--- config.mk ---
export PLATFORM = asap7
export DESIGN_NAME = pc_npc_sequencer
export DESIGN_NICKNAME = d
export VERILOG_FILES = /design/src/rtl/pc_npc_sequencer.sv
export SDC_FILE = /design/constraint.sdc
export NUM_CORES = 1
export LEC_CHECK = 0
export ABC_AREA = 1
export BUFFER_PORTS_ARGS = -buffer_cell BUFx2_ASAP7_75t_R
export CELL_PAD_IN_SITES_DETAIL_PLACEMENT = 0
export CELL_PAD_IN_SITES_GLOBAL_PLACEMENT = 1
export CORE_ASPECT_RATIO = 1.4
export CORE_MARGIN = 1
export CORE_UTILIZATION = 46
export CORNER = BC
export DETAILED_ROUTE_END_ITERATION = 8
export PLACE_DENSITY = 0.88
export SLEW_MARGIN = 30
export SYNTH_ARGS = -nofsm -noshare
export SYNTH_HDL_FRONTEND = slang
export SYNTH_SLANG_ARGS = --single-unit
--- constraint.sdc ---
# times in ps, capacitances in fF
create_clock -name Clk -period 380 [get_ports Clk]
set_input_delay 38 -clock Clk [delete_from_list [all_inputs] [get_ports Clk]]
set_output_delay 38 -clock Clk [all_outputs]
set_load 0.5 [all_outputs]
--- src/rtl/pc_npc_sequencer.sv ---
// PC/nPC sequencer with SPARC delayed-branch semantics, paired with branch_Aux.
// Optional feature macro: PC_ALIGN_CHECK_EN (misaligned JMPL/branch targets trap
// to TRAP_VECTOR and pulse out_misalign instead of being loaded).
module pc_npc_sequencer #(
  parameter logic [31:0] RESET_PC    = 32'h0000_0000,
  parameter logic [31:0] TRAP_VECTOR = 32'h0000_0080
) (
  input  logic        Clk,
  input  logic        Reset_n,
  input  logic        in_step,
  input  logic        in_branch,
  input  logic        in_call,
  input  logic        in_jmpl,
  input  logic        in_taken,
  input  logic        in_uncond,
  input  logic        in_a,
  input  logic [31:0] in_jmpl_target,
  input  logic [31:0] in_target,
  input  logic        in_trap,
  output logic [31:0] out_pc,
  output logic [31:0] out_npc,
  output logic        out_baux,
  output logic        out_disp_sel,
  output logic        out_busy,
  output logic        out_annul,
  output logic        out_misalign
);

  localparam int unsigned XLEN = 32;
  localparam logic [XLEN-1:0] PC_INC    = XLEN'(4);
  localparam logic [XLEN-1:0] RESET_NPC = RESET_PC + PC_INC;
  localparam logic [XLEN-1:0] TRAP_NPC  = TRAP_VECTOR + PC_INC;

  typedef enum logic [1:0] {
    S_RUN     = 2'd0,
    S_STROBE  = 2'd1,
    S_CAPTURE = 2'd2
  } state_e;

  state_e          state_q, state_d;
  logic [XLEN-1:0] pc_q, pc_d;
  logic [XLEN-1:0] npc_q, npc_d;
  logic            baux_q, baux_d;
  logic            disp_sel_q, disp_sel_d;
  logic            busy_q, busy_d;
  logic            annul_q, annul_d;
  logic            annul_pend_q, annul_pend_d;
  logic            misalign_q, misalign_d;

  logic [XLEN-1:0] npc_inc_c;
  logic            jmpl_bad_c;
  logic            tgt_bad_c;

  assign npc_inc_c = npc_q + PC_INC;

  // Target alignment qualification
`ifdef PC_ALIGN_CHECK_EN
  assign jmpl_bad_c = |in_jmpl_target[1:0];
  assign tgt_bad_c  = |in_target[1:0];
`else
  assign jmpl_bad_c = 1'b0;
  assign tgt_bad_c  = 1'b0;
`endif

  // Next-state and next-output logic; trap wins over busy sequencing, which wins over step
  always_comb begin
    state_d      = state_q;
    pc_d         = pc_q;
    npc_d        = npc_q;
    baux_d       = 1'b0;
    disp_sel_d   = disp_sel_q;
    busy_d       = busy_q;
    annul_d      = annul_q;
    annul_pend_d = annul_pend_q;
    misalign_d   = 1'b0;

    if (in_trap) begin
      // Vector to trap handler; any in-flight target fetch is dropped
      state_d      = S_RUN;
      pc_d         = TRAP_VECTOR;
      npc_d        = TRAP_NPC;
      disp_sel_d   = 1'b0;
      busy_d       = 1'b0;
      annul_d      = 1'b0;
      annul_pend_d = 1'b0;
    end else begin
      case (state_q)
        S_STROBE: begin
          // PC held so branch_Aux computes from the branch's own PC
          state_d = S_CAPTURE;
        end
        S_CAPTURE: begin
          state_d      = S_RUN;
          busy_d       = 1'b0;
          disp_sel_d   = 1'b0;
          annul_pend_d = 1'b0;
          if (tgt_bad_c) begin
            pc_d       = TRAP_VECTOR;
            npc_d      = TRAP_NPC;
            annul_d    = 1'b0;
            misalign_d = 1'b1;
          end else begin
            // Move onto the delay slot; taken BA,a annuls it here
            pc_d    = npc_q;
            npc_d   = in_target;
            annul_d = annul_pend_q;
          end
        end
        default: begin
          if (in_step) begin
            if (annul_q) begin
              // Annulled delay slot: just advance, never branch
              pc_d    = npc_q;
              npc_d   = npc_inc_c;
              annul_d = 1'b0;
            end else if (in_call || (in_branch && in_taken)) begin
              state_d      = S_STROBE;
              baux_d       = 1'b1;
              busy_d       = 1'b1;
              disp_sel_d   = in_call;
              annul_pend_d = !in_call && in_branch && in_a && in_uncond;
              annul_d      = 1'b0;
            end else if (in_jmpl) begin
              annul_d = 1'b0;
              if (jmpl_bad_c) begin
                pc_d       = TRAP_VECTOR;
                npc_d      = TRAP_NPC;
                misalign_d = 1'b1;
              end else begin
                pc_d  = npc_q;
                npc_d = in_jmpl_target;
              end
            end else begin
              // Plain instruction or untaken Bicc (annul delay slot if a=1)
              pc_d    = npc_q;
              npc_d   = npc_inc_c;
              annul_d = in_branch && in_a;
            end
          end
        end
      endcase
    end
  end

  // State and output registers
  always_ff @(posedge Clk or negedge Reset_n) begin
    if (!Reset_n) begin
      state_q      <= S_RUN;
      pc_q         <= RESET_PC;
      npc_q        <= RESET_NPC;
      baux_q       <= 1'b0;
      disp_sel_q   <= 1'b0;
      busy_q       <= 1'b0;
      annul_q      <= 1'b0;
      annul_pend_q <= 1'b0;
      misalign_q   <= 1'b0;
    end else begin
      state_q      <= state_d;
      pc_q         <= pc_d;
      npc_q        <= npc_d;
      baux_q       <= baux_d;
      disp_sel_q   <= disp_sel_d;
      busy_q       <= busy_d;
      annul_q      <= annul_d;
      annul_pend_q <= annul_pend_d;
      misalign_q   <= misalign_d;
    end
  end

  assign out_pc       = pc_q;
  assign out_npc      = npc_q;
  assign out_baux     = baux_q;
  assign out_disp_sel = disp_sel_q;
  assign out_busy     = busy_q;
  assign out_annul    = annul_q;
  assign out_misalign = misalign_q;

endmodule

==> results of run 1 <==
[cells in the final DEF (no fill, tap or decap)]
cell / Yosys / routed
NAND2x1: 51 / 51
DFFASRHQNx1: 71 / 71
TIEHIx1: 1 / 71
BUFx12: 0 / 1
NOR3x1: 6 / 6
AOI21x1: 39 / 39
INVx3: 0 / 1
INVx2: 1 / 1
OA22x2: 1 / 1
INVx4: 0 / 1
AO21x1: 35 / 35
NAND3x1: 5 / 5
AOI22x1: 10 / 10
BUFx2: 29 / 142
AND2x2: 31 / 31
OA21x2: 15 / 15
XOR2x2: 8 / 8
BUFx3: 5 / 7
AO32x1: 7 / 7
INVx5: 0 / 3
OR5x1: 1 / 1
XOR2x1: 1 / 1
AO31x2: 1 / 1
NOR2x1: 54 / 54
BUFx4: 0 / 9
BUFx6f: 1 / 1
OR2x2: 2 / 2
INVx1: 82 / 82
AND4x1: 2 / 2
TIELOx1: 1 / 1
OAI22x1: 1 / 1
AO22x1: 4 / 4
NOR2x2: 1 / 1
OR3x1: 31 / 31
OAI21x1: 63 / 63
AND3x1: 6 / 6
[state kept, by name, indices dropped and copies added (netlist names)]
name,count
out_disp_sel,1
out_busy,1
out_npc,32
state_q,2
out_baux,1
out_pc,32
out_annul,1
annul_pend_q,1
[final cells by class]
class / count / area, um^2
fillers: 876 / 65.13
multi-input cells: 375 / 38.81
flip-flops and latches: 71 / 26.91
repair buffers: 149 / 11.04
inverters: 83 / 3.645
well taps: 108 / 3.149
tie cells: 72 / 3.149
clock buffers: 11 / 1.225
clock inverters: 5 / 0.4666
[kinds of logic (layout without fill, tap and decap cells)]
kind of cell,after synthesis,in the layout,share of synthesized area
simple gates,190,190,0.2423
compound gates,176,176,0.2737
buf+inv,120,248,0.09084
flops,71,71,0.3718
xor+xnor,9,9,0.02014
other cells,2,72,0.001208
[routing by layer]
| metal | track usage | share of wire | up-vias |
|---|---|---|---|
| M1 | - | - | 2159 |
| M2 | 0.2105 | 0.33 | 3177 |
| M3 | 0.2305 | 0.53 | 397 |
| M4 | 0.02972 | 0.098 | 87 |
| M5 | 0.03540 | 0.045 | 0 |
| M6 | 0 | 0 | 0 |
| M7 | 0 | 0 | - |
[worst register-to-register path: cells and delay by family, from the launching register on]
kind,cells,stage delay [ps]
buffers and inverters,3,69
flip-flops,1,47
AND/OR/NAND/NOR,2,128
AO/OA/AOI/OAI,3,70
[how the worst max path moves through the flow]
stage | depth (start not counted) | from | endpoint | slack, ps
2_1_floorplan | 8 | out_npc[2] | out_npc[19] | 168
3_3_place_gp | 9 | in_trap | out_npc[1] | 104
3_5_place_dp | 9 | in_trap | out_npc[0] | 97
4_1_cts | 8 | state_q[0] | out_npc[0] | 105
5_1_grt | 8 | state_q[0] | out_npc[0] | 93
6_report | 8 | state_q[0] | out_npc[1] | 52
[power breakdown]
part | total [mW] | internal [mW] | switching (mW) | leakage (nW)
Clock | 0.200 | 0.0869 | 0.113 | 1.32
Sequential | 0.436 | 0.327 | 0.109 | 7.93
Combinational | 0.492 | 0.236 | 0.256 | 31.0
Total | 1.13 | 0.650 | 0.478 | 40.3
[through the flow]
step / utilization / std cells
2_1_floorplan: - / 638
3_3_place_gp: 0.5648 / 858
3_5_place_dp: 0.5648 / 858
4_1_cts: 0.5758 / 874
5_1_grt: 0.5758 / 874
6_report: 0.5758 / 874
==> run summary, run 1 <==
Status -> finished clean
Final Hold Fails -> 0
Top_reg_cell synth -> DFFASRHQNx1
Layout area overhead -> 22.11%
Routed len/inst -> 2.057 um
Starting Density -> 0.4715
DR iter-0 viols -> 106
Number of setup buffers added after CTS -> 0
Io pins -> 143
Max_cap viols -> 0
WHS Path Cells -> 3
Die Footprint -> 212.3 um^2
Fmax -> 3.052 GHz
Pwr dens -> 12760 mW/mm^2
Syn. warnings -> 1
Final worst path period need -> 327.6 ps
Via density -> 6.659
Worst-case clock buffer depth -> 2
Seq cells post-synth -> 71
TritonRoute pass-1 iters -> 3
R2r setup slk -> 52 ps
Fin area -> 88.40 um^2
Worst Path Arrival -> 362 ps
Share of the synthesized area in the top cell type -> 0.3718
GP Congestion -> 0.5731
Min Hold Slack -> 3.695 ps
Worst-case vdd ir drop -> 4.153 mV
Num rows -> 54
Setup WS post-layout -> 52.36 ps
First-pass GRT wire length -> 2851 um
Die H -> 16.84 um
Worst setup SP type -> register
Share of layout cells above drive strength 1 -> 0.2937
Mapped cell area -> 72.39 um^2
CTS sink cnt -> 71
Syn Area/Cell -> 0.1274 um^2
DP Worst Slack -> 97.12 ps
Crit. End Element -> register
Routed M4 length -> 177 um
Remaining antenna violation count after routing -> 0
Worst path cell trace -> INVx1 -> OA21x2 -> INVx1 -> OAI21x1 -> BUFx6f -> NOR2x1 -> NOR2x1 -> AO21x1
CTS Root Cell -> BUFx4
CP max FO -> 88
Seq/Total Area, Yosys -> 0.3718
Worst-margin pin slew -> 253.2 ps
RSZ-0062 raised after global routing -> no
Antenna diode count -> 0
DP Wirelength -> 1403 um
CTS buffer count -> 9
I/O Buffers -> 141
Synth area leaders -> DFFASRHQNx1 (37%), OAI21x1 (10%), NOR2x1 (6.5%)
Final Power -> 1.128 mW
Vias in the first global route -> 5735
Setup violations, final -> 0
Crit Reg-Reg Startpoint -> state_q[0]
WL M3 -> 952 um
TritonCTS clock tree -> built
Post-DP Area -> 86.71 um^2
Largest delay contributor family on the critical path -> compound AO/OA/AOI/OAI gates
CTS Hold Bufs -> 0
Setup TNS -> 0 ps
Cell with the most instances after synthesis -> INVx1
GR Overflow Total -> 0
Synth async-reset ratio -> 1.000
Clock latency at the later pin of the worst-skew pair -> 48 ps
Largest stage delay on the critical path -> 47 ps
Worst path slowest cell -> DFFASRHQNx1
Pins over their slew limit -> 0
Static Leak -> 40.28 nW
GRT Resource Usage Total -> 0.1043
Via Count -> 5820
Die width -> 12.60 um
Clock transition at path regs -> 19 ps
Post-layout nets -> 835
H-tree levels -> 3
Buf/Inv on CP -> 3
Final period util -> 0.8622
Post-Syn Instances -> 568
Hold path startpoint -> in_target[29]
Largest net degree at the start of global routing -> 89
WL final -> 1798 um
Slew HR -> 0.2089
WHS Endpoint -> out_npc[29]
DRT M2 WL -> 586 um
Post-synth cell types -> 32
Worst Path Required -> 414 ps
Worst R2R Path Depth -> 8
Top cells by count, synth -> INVx1 (82), DFFASRHQNx1 (71), OAI21x1 (63), NOR2x1 (54), NAND2x1 (51)
Largest area contributor in the netlist -> DFFASRHQNx1
Layout Skew -> 3.180 ps
FF-to-FF End -> out_npc[1]
Core Footprint -> 153.5 um^2
Hold Crit Class -> primary input to register
Crit path kind -> register to register
DRC -> 0
Post_cts resized -> 0
(Power assumes the default switching activity.)
==> run 2, diff against run 1 <==
--- a/config.mk
+++ b/config.mk
@@ -9,7 +9,7 @@
 export BUFFER_PORTS_ARGS = -buffer_cell BUFx2_ASAP7_75t_R
 export CELL_PAD_IN_SITES_DETAIL_PLACEMENT = 0
 export CELL_PAD_IN_SITES_GLOBAL_PLACEMENT = 1
-export CORE_ASPECT_RATIO = 1.4
+export CORE_ASPECT_RATIO = 1.2
 export CORE_MARGIN = 1
 export CORE_UTILIZATION = 46
 export CORNER = BC
==> run 2 against run 1 <==
Net effect:
- non-clock buffer count fell by 1
- wire length is 1.3% lower
- design area about the same
- die area fell by 0.25%
- highest routed layer unchanged
==> run summary, run 2 (synthesis results as in run 1) <==
Status -> finished clean
TritonCTS clock tree -> built
Largest stage delay on the critical path -> 48 ps
CTS buffer count -> 9
Remaining antenna violation count after routing -> 0
TritonRoute pass-1 iters -> 4
Hold path startpoint -> in_target[25]
Final worst path period need -> 252.2 ps
Clock transition at path regs -> 18 ps
Num rows -> 50
First-pass GRT wire length -> 2782 um
Layout area overhead -> 22.05%
Slew HR -> 0.5314
CP max FO -> 88
Min Hold Slack -> 3.749 ps
Number of setup buffers added after CTS -> 0
Die H -> 15.74 um
Worst R2R Path Depth -> 8
CTS sink cnt -> 71
Worst-case clock buffer depth -> 2
Post-layout nets -> 834
Worst Path Arrival -> 286 ps
R2r setup slk -> 128 ps
Largest net degree at the start of global routing -> 89
Crit Reg-Reg Startpoint -> state_q[0]
H-tree levels -> 3
Commonest non-fill, non-tap cell in the layout -> BUFx2
Pwr dens -> 12930 mW/mm^2
WL final -> 1774 um
Via Count -> 5733
Fin area -> 88.35 um^2
CTS Hold Bufs -> 0
Worst-case vdd ir drop -> 3.150 mV
Vias in the first global route -> 5701
Crit. End Element -> register
Placed Cells -> 849
Final std cells w/o fill -> 865
Sequential Area -> 26.91 um^2
FILL cells -> 882
Worst path slowest cell -> DFFASRHQNx1
Setup TNS -> 0 ps
WHS Path Cells -> 3
RSZ-0062 raised after global routing -> no
DR iter-0 viols -> 103
Clock latency at the later pin of the worst-skew pair -> 48 ps
Final period util -> 0.6636
I/O Buffers -> 141
DP Worst Slack -> 136.8 ps
Core Footprint -> 153.8 um^2
Core Util, Final -> 0.5744
Die width -> 13.45 um
Setup WS post-layout -> 127.8 ps
Final Power -> 1.142 mW
Share of layout cells above drive strength 1 -> 0.2928
Worst Path Required -> 414 ps
Hold Crit Class -> primary input to register
DP Wirelength -> 1389 um
Largest delay contributor family on the critical path -> buffers and inverters
Post-DP Area -> 86.44 um^2
CTS Root Cell -> BUFx4
DRC -> 0
Worst-margin pin slew -> 149.9 ps
Via density -> 6.628
Post_cts resized -> 0
Pins over their slew limit -> 0
GR Overflow Total -> 0
Layout Skew -> 2.759 ps
GP Congestion -> 0.6013
Static Leak -> 40.51 nW
Crit path kind -> register to register
Starting Density -> 0.4706
GRT Resource Usage Total -> 0.1048
Setup violations, final -> 0
Max_cap viols -> 0
WHS Endpoint -> out_npc[25]
Worst path cell trace -> INVx1 -> OA21x2 -> INVx1 -> OAI21x1 -> BUFx6f -> NOR2x1 -> NOR2x1 -> AO21x1
Final Hold Fails -> 0
Routed len/inst -> 2.051 um
Most frequent cells in the layout -> BUFx2 (142), INVx1 (82), DFFASRHQNx1 (71), TIEHIx1 (71), OAI21x1 (63)
Buf/Inv on CP -> 3
FF-to-FF End -> out_npc[1]
Io pins -> 143
Worst setup SP type -> register
Die Footprint -> 211.7 um^2
Worst setup path startpoint -> state_q[0]
Area of the multi-input gates -> 38.81 um^2
Fmax -> 3.966 GHz
Antenna diode count -> 0
## run 2: changes by cell type in the layout (fill, tap and decap cells not counted)
cell / change
BUFx6f: +1
INVx4: +1
BUFx3: -2
INVx5: -2
INVx3: -1
BUFx12: +1
BUFx8: +1
## run 2: power by group
group | internal (mW) | total, mW | switching, mW
Sequential | 0.327 | 0.434 | 0.107
Clock | 0.112 | 0.220 | 0.108
Combinational | 0.231 | 0.488 | 0.256
## run 2: how the worst max path moves through the flow
stage	to	slack (ps)	cells past startpoint
floorplan	out_npc[19]	168	8
global route	out_npc[0]	116	8
finish	out_npc[1]	128	8
global placement	out_npc[0]	140	9
detailed placement	out_npc[1]	137	8
CTS	out_npc[1]	136	7
## run 2: layout make-up
cell class                 count  area share
sequential                    71      0.3046
tie                           72     0.03564
clock buffer                  13     0.01848
clock inverter                 3    0.003135
timing repair buffer         148      0.1246
multi-input combinational    375      0.4393
tap                          100     0.03300
inverter                      83     0.04125
## run 2: layer usage
metal  GRT usage  wire length (um)
M2        0.2085               602
M3        0.2249               912
M4       0.03540               167
M5       0.04165                92
M6             0                 0
M7             0                 0
## run 2: worst reg2reg max path: cells and delay by family, from the launching register on
kind / cells / stage delay, ps
buffers and inverters: 3 / 70
AOI/OAI and AO/OA: 3 / 51
DFF: 1 / 48
and+or+nand+nor: 2 / 70
==> run 3, diff against run 2 <==
--- a/config.mk
+++ b/config.mk
@@ -11,10 +11,10 @@
 export CELL_PAD_IN_SITES_GLOBAL_PLACEMENT = 1
 export CORE_ASPECT_RATIO = 1.2
 export CORE_MARGIN = 1
-export CORE_UTILIZATION = 46
+export CORE_UTILIZATION = 38
 export CORNER = BC
 export DETAILED_ROUTE_END_ITERATION = 8
-export PLACE_DENSITY = 0.88
+export PLACE_DENSITY = 0.78
 export SLEW_MARGIN = 30
 export SYNTH_ARGS = -nofsm -noshare
 export SYNTH_HDL_FRONTEND = slang
==> constraint.sdc (replaced) <==
# times in ps, capacitances in fF
create_clock -name Clk -period 230 [get_ports Clk]
set_input_delay 23 -clock Clk [delete_from_list [all_inputs] [get_ports Clk]]
set_output_delay 23 -clock Clk [all_outputs]
set_load 0.5 [all_outputs]
==> run 3 against run 2 <==
Net effect:
- critical path depth shrank 1
- utilization is 5.7 points lower
- clock skew rose by 0.53 ps
- fmax up 11%
- count of clock-buffer cells in the layout fell by 2
- die area up 18%
- critical path type unchanged
- largest power group unchanged
==> run summary, run 3 (synthesis results as in run 1) <==
FF-to-FF End -> out_pc[25]
Remaining antenna violation count after routing -> 0
CP max FO -> 43
Crit path kind -> register to register
CTS Root Cell -> BUFx4
Setup violations, final -> 0
Commonest non-fill, non-tap cell in the layout -> BUFx2
Sequential Area -> 26.91 um^2
Slew HR -> 0.6914
Die width -> 14.60 um
FILL cells -> 1074
WL M3 -> 1008 um
GRT Resource Usage Total -> 0.09478
Combinational Power Share -> 0.466
Worst-case clock buffer depth -> 2
Largest stage delay on the critical path -> 48 ps
Clk pwr share -> 0.181
Cell mode on critical path -> OAI21x1
GP Congestion -> 0.5668
Internal power -> 1.148 mW
Hold Crit Class -> primary input to register
Setup TNS -> 0 ps
Pins over their slew limit -> 0
Via density -> 6.308
Static Leak -> 45.46 nW
Sw Share -> 0.4137
Worst path slowest cell -> DFFASRHQNx1
Crit Reg-Reg Startpoint -> state_q[0]
Number of setup buffers added after CTS -> 0
Hold path startpoint -> in_a
Net Switching -> 810.3 uW
Worst R2R Path Depth -> 7
First-pass GRT wire length -> 3014 um
Post-DP Area -> 88.60 um^2
Via Count -> 6119
Area of the multi-input gates -> 38.87 um^2
Fin area -> 96.23 um^2
TritonCTS clock tree -> built
Final Hold Fails -> 0
Routed len/inst -> 1.970 um
DP Wirelength -> 1519 um
Max_cap viols -> 0
Clock latency at the later pin of the worst-skew pair -> 49 ps
Worst Path Arrival -> 263 ps
Top Layer Used -> M5
Worst setup SP type -> register
Crit. End Element -> register
Fmax -> 4.383 GHz
Final worst path period need -> 228.2 ps
Clock transition at path regs -> 19 ps
R2r setup slk -> 2 ps
CTS sink cnt -> 71
Share of layout cells above drive strength 1 -> 0.3709
CTS buffer count -> 9
Io pins -> 143
WL final -> 1911 um
Worst path cell trace -> INVx1 -> OA21x2 -> AOI21x1 -> OAI21x1 -> BUFx10 -> OR3x1 -> OAI21x1
Layout Skew -> 3.285 ps
I/O Buffers -> 141
RSZ-0062 raised after global routing -> no
TritonRoute pass-1 iters -> 4
Worst Path Required -> 264 ps
Layout area overhead -> 32.93%
Status -> finished clean
Seq pwr share -> 0.353
Worst-margin pin slew -> 98.76 ps
Pwr dens -> 20350 mW/mm^2
Die H -> 17.12 um
Most frequent cells in the layout -> BUFx2 (216), INVx1 (82), DFFASRHQNx1 (71), TIEHIx1 (71), OAI21x1 (63)
Largest net degree at the start of global routing -> 44
Num rows -> 55
WHS Path Cells -> 4
DRT M2 WL -> 635 um
DR iter-0 viols -> 74
DRC -> 0
Core Footprint -> 186.0 um^2
Die Footprint -> 249.9 um^2
Routed M4 length -> 194 um
Worst-case vdd ir drop -> 4.469 mV
Antenna diode count -> 0
GR Overflow Total -> 0
Post-layout nets -> 929
WHS Endpoint -> out_annul
H-tree levels -> 3
Starting Density -> 0.3891
Vias in the first global route -> 6115
Final period util -> 0.9920
## run 3: cell types whose count changed in the layout (fill, tap and decap cells not counted), sizes merged
cell	delta
BUF	+93
INV	+1
CKINVDC	+1
## run 3: layout make-up
class	count	share of cell area
Tie cell	72	0.03273
Clock buffer	11	0.01439
Inverter	83	0.03788
Multi-Input combinational cell	375	0.4039
Sequential cell	71	0.2797
Timing Repair Buffer	243	0.1912
Clock inverter	5	0.006818
Tap cell	110	0.03333
## run 3: worst max-delay path: cells and delay by family (launching register included)
family,cells,cell delay [ps]
simple gates,1,35
buf+inv,2,43
flops,1,48
compound gates,4,66
## run 3: metal layers
layer  global-route usage  vias to the layer above
M1                      -                     2347
M6                      0                        0
M2                 0.1901                     3336
M4                0.03132                       78
M7                      0                        -
M5                0.03236                        0
M3                 0.2062                      358
## run 3: power by group through the flow
stage / Clock [mW] / Sequential (mW) / Combinational [mW]
2_1_floorplan: 0 / 0.659 / 0.648
3_3_place_gp: 0 / 0.702 / 0.869
3_5_place_dp: 0 / 0.705 / 0.875
4_1_cts: 0.358 / 0.694 / 0.916
5_1_grt: 0.372 / 0.701 / 0.961
6_report: 0.354 / 0.692 / 0.913
## run 3: per-stage QoR
stage               setup WS, ps    util  cells  total power [mW]  hold slack [ps]
global route               1.876  0.5172    970             2.035           0.4198
finish                     1.829  0.5172    970             1.959            2.400
floorplan                  17.80       -    638             1.307           -2.792
CTS                        2.097  0.5162    969             1.967           0.3541
detailed placement         5.923  0.4763    879             1.580            38.16
global placement           9.917  0.4763    879             1.571            37.95
## run 3: what timing repair did
| item | 4_1_cts | 5_1_grt |
|---|---|---|
| hold buffers | 74 | 1 |
| gates resized for setup | 0 | 3 |
| endpoints found under the hold margin | 57 | 1 |
| setup endpoints to repair | 0 | 5 |
## run 3: worst max path at each step
stage / startpoint / end / slack, ps / cells past startpoint
CTS: state_q[0] / out_npc[0] / 2 / 7
detailed placement: state_q[0] / out_npc[0] / 6 / 7
global route: state_q[0] / out_pc[23] / 2 / 7
floorplan: out_npc[2] / out_npc[19] / 18 / 8
finish: state_q[0] / out_pc[25] / 2 / 7
global placement: state_q[0] / out_npc[1] / 10 / 7
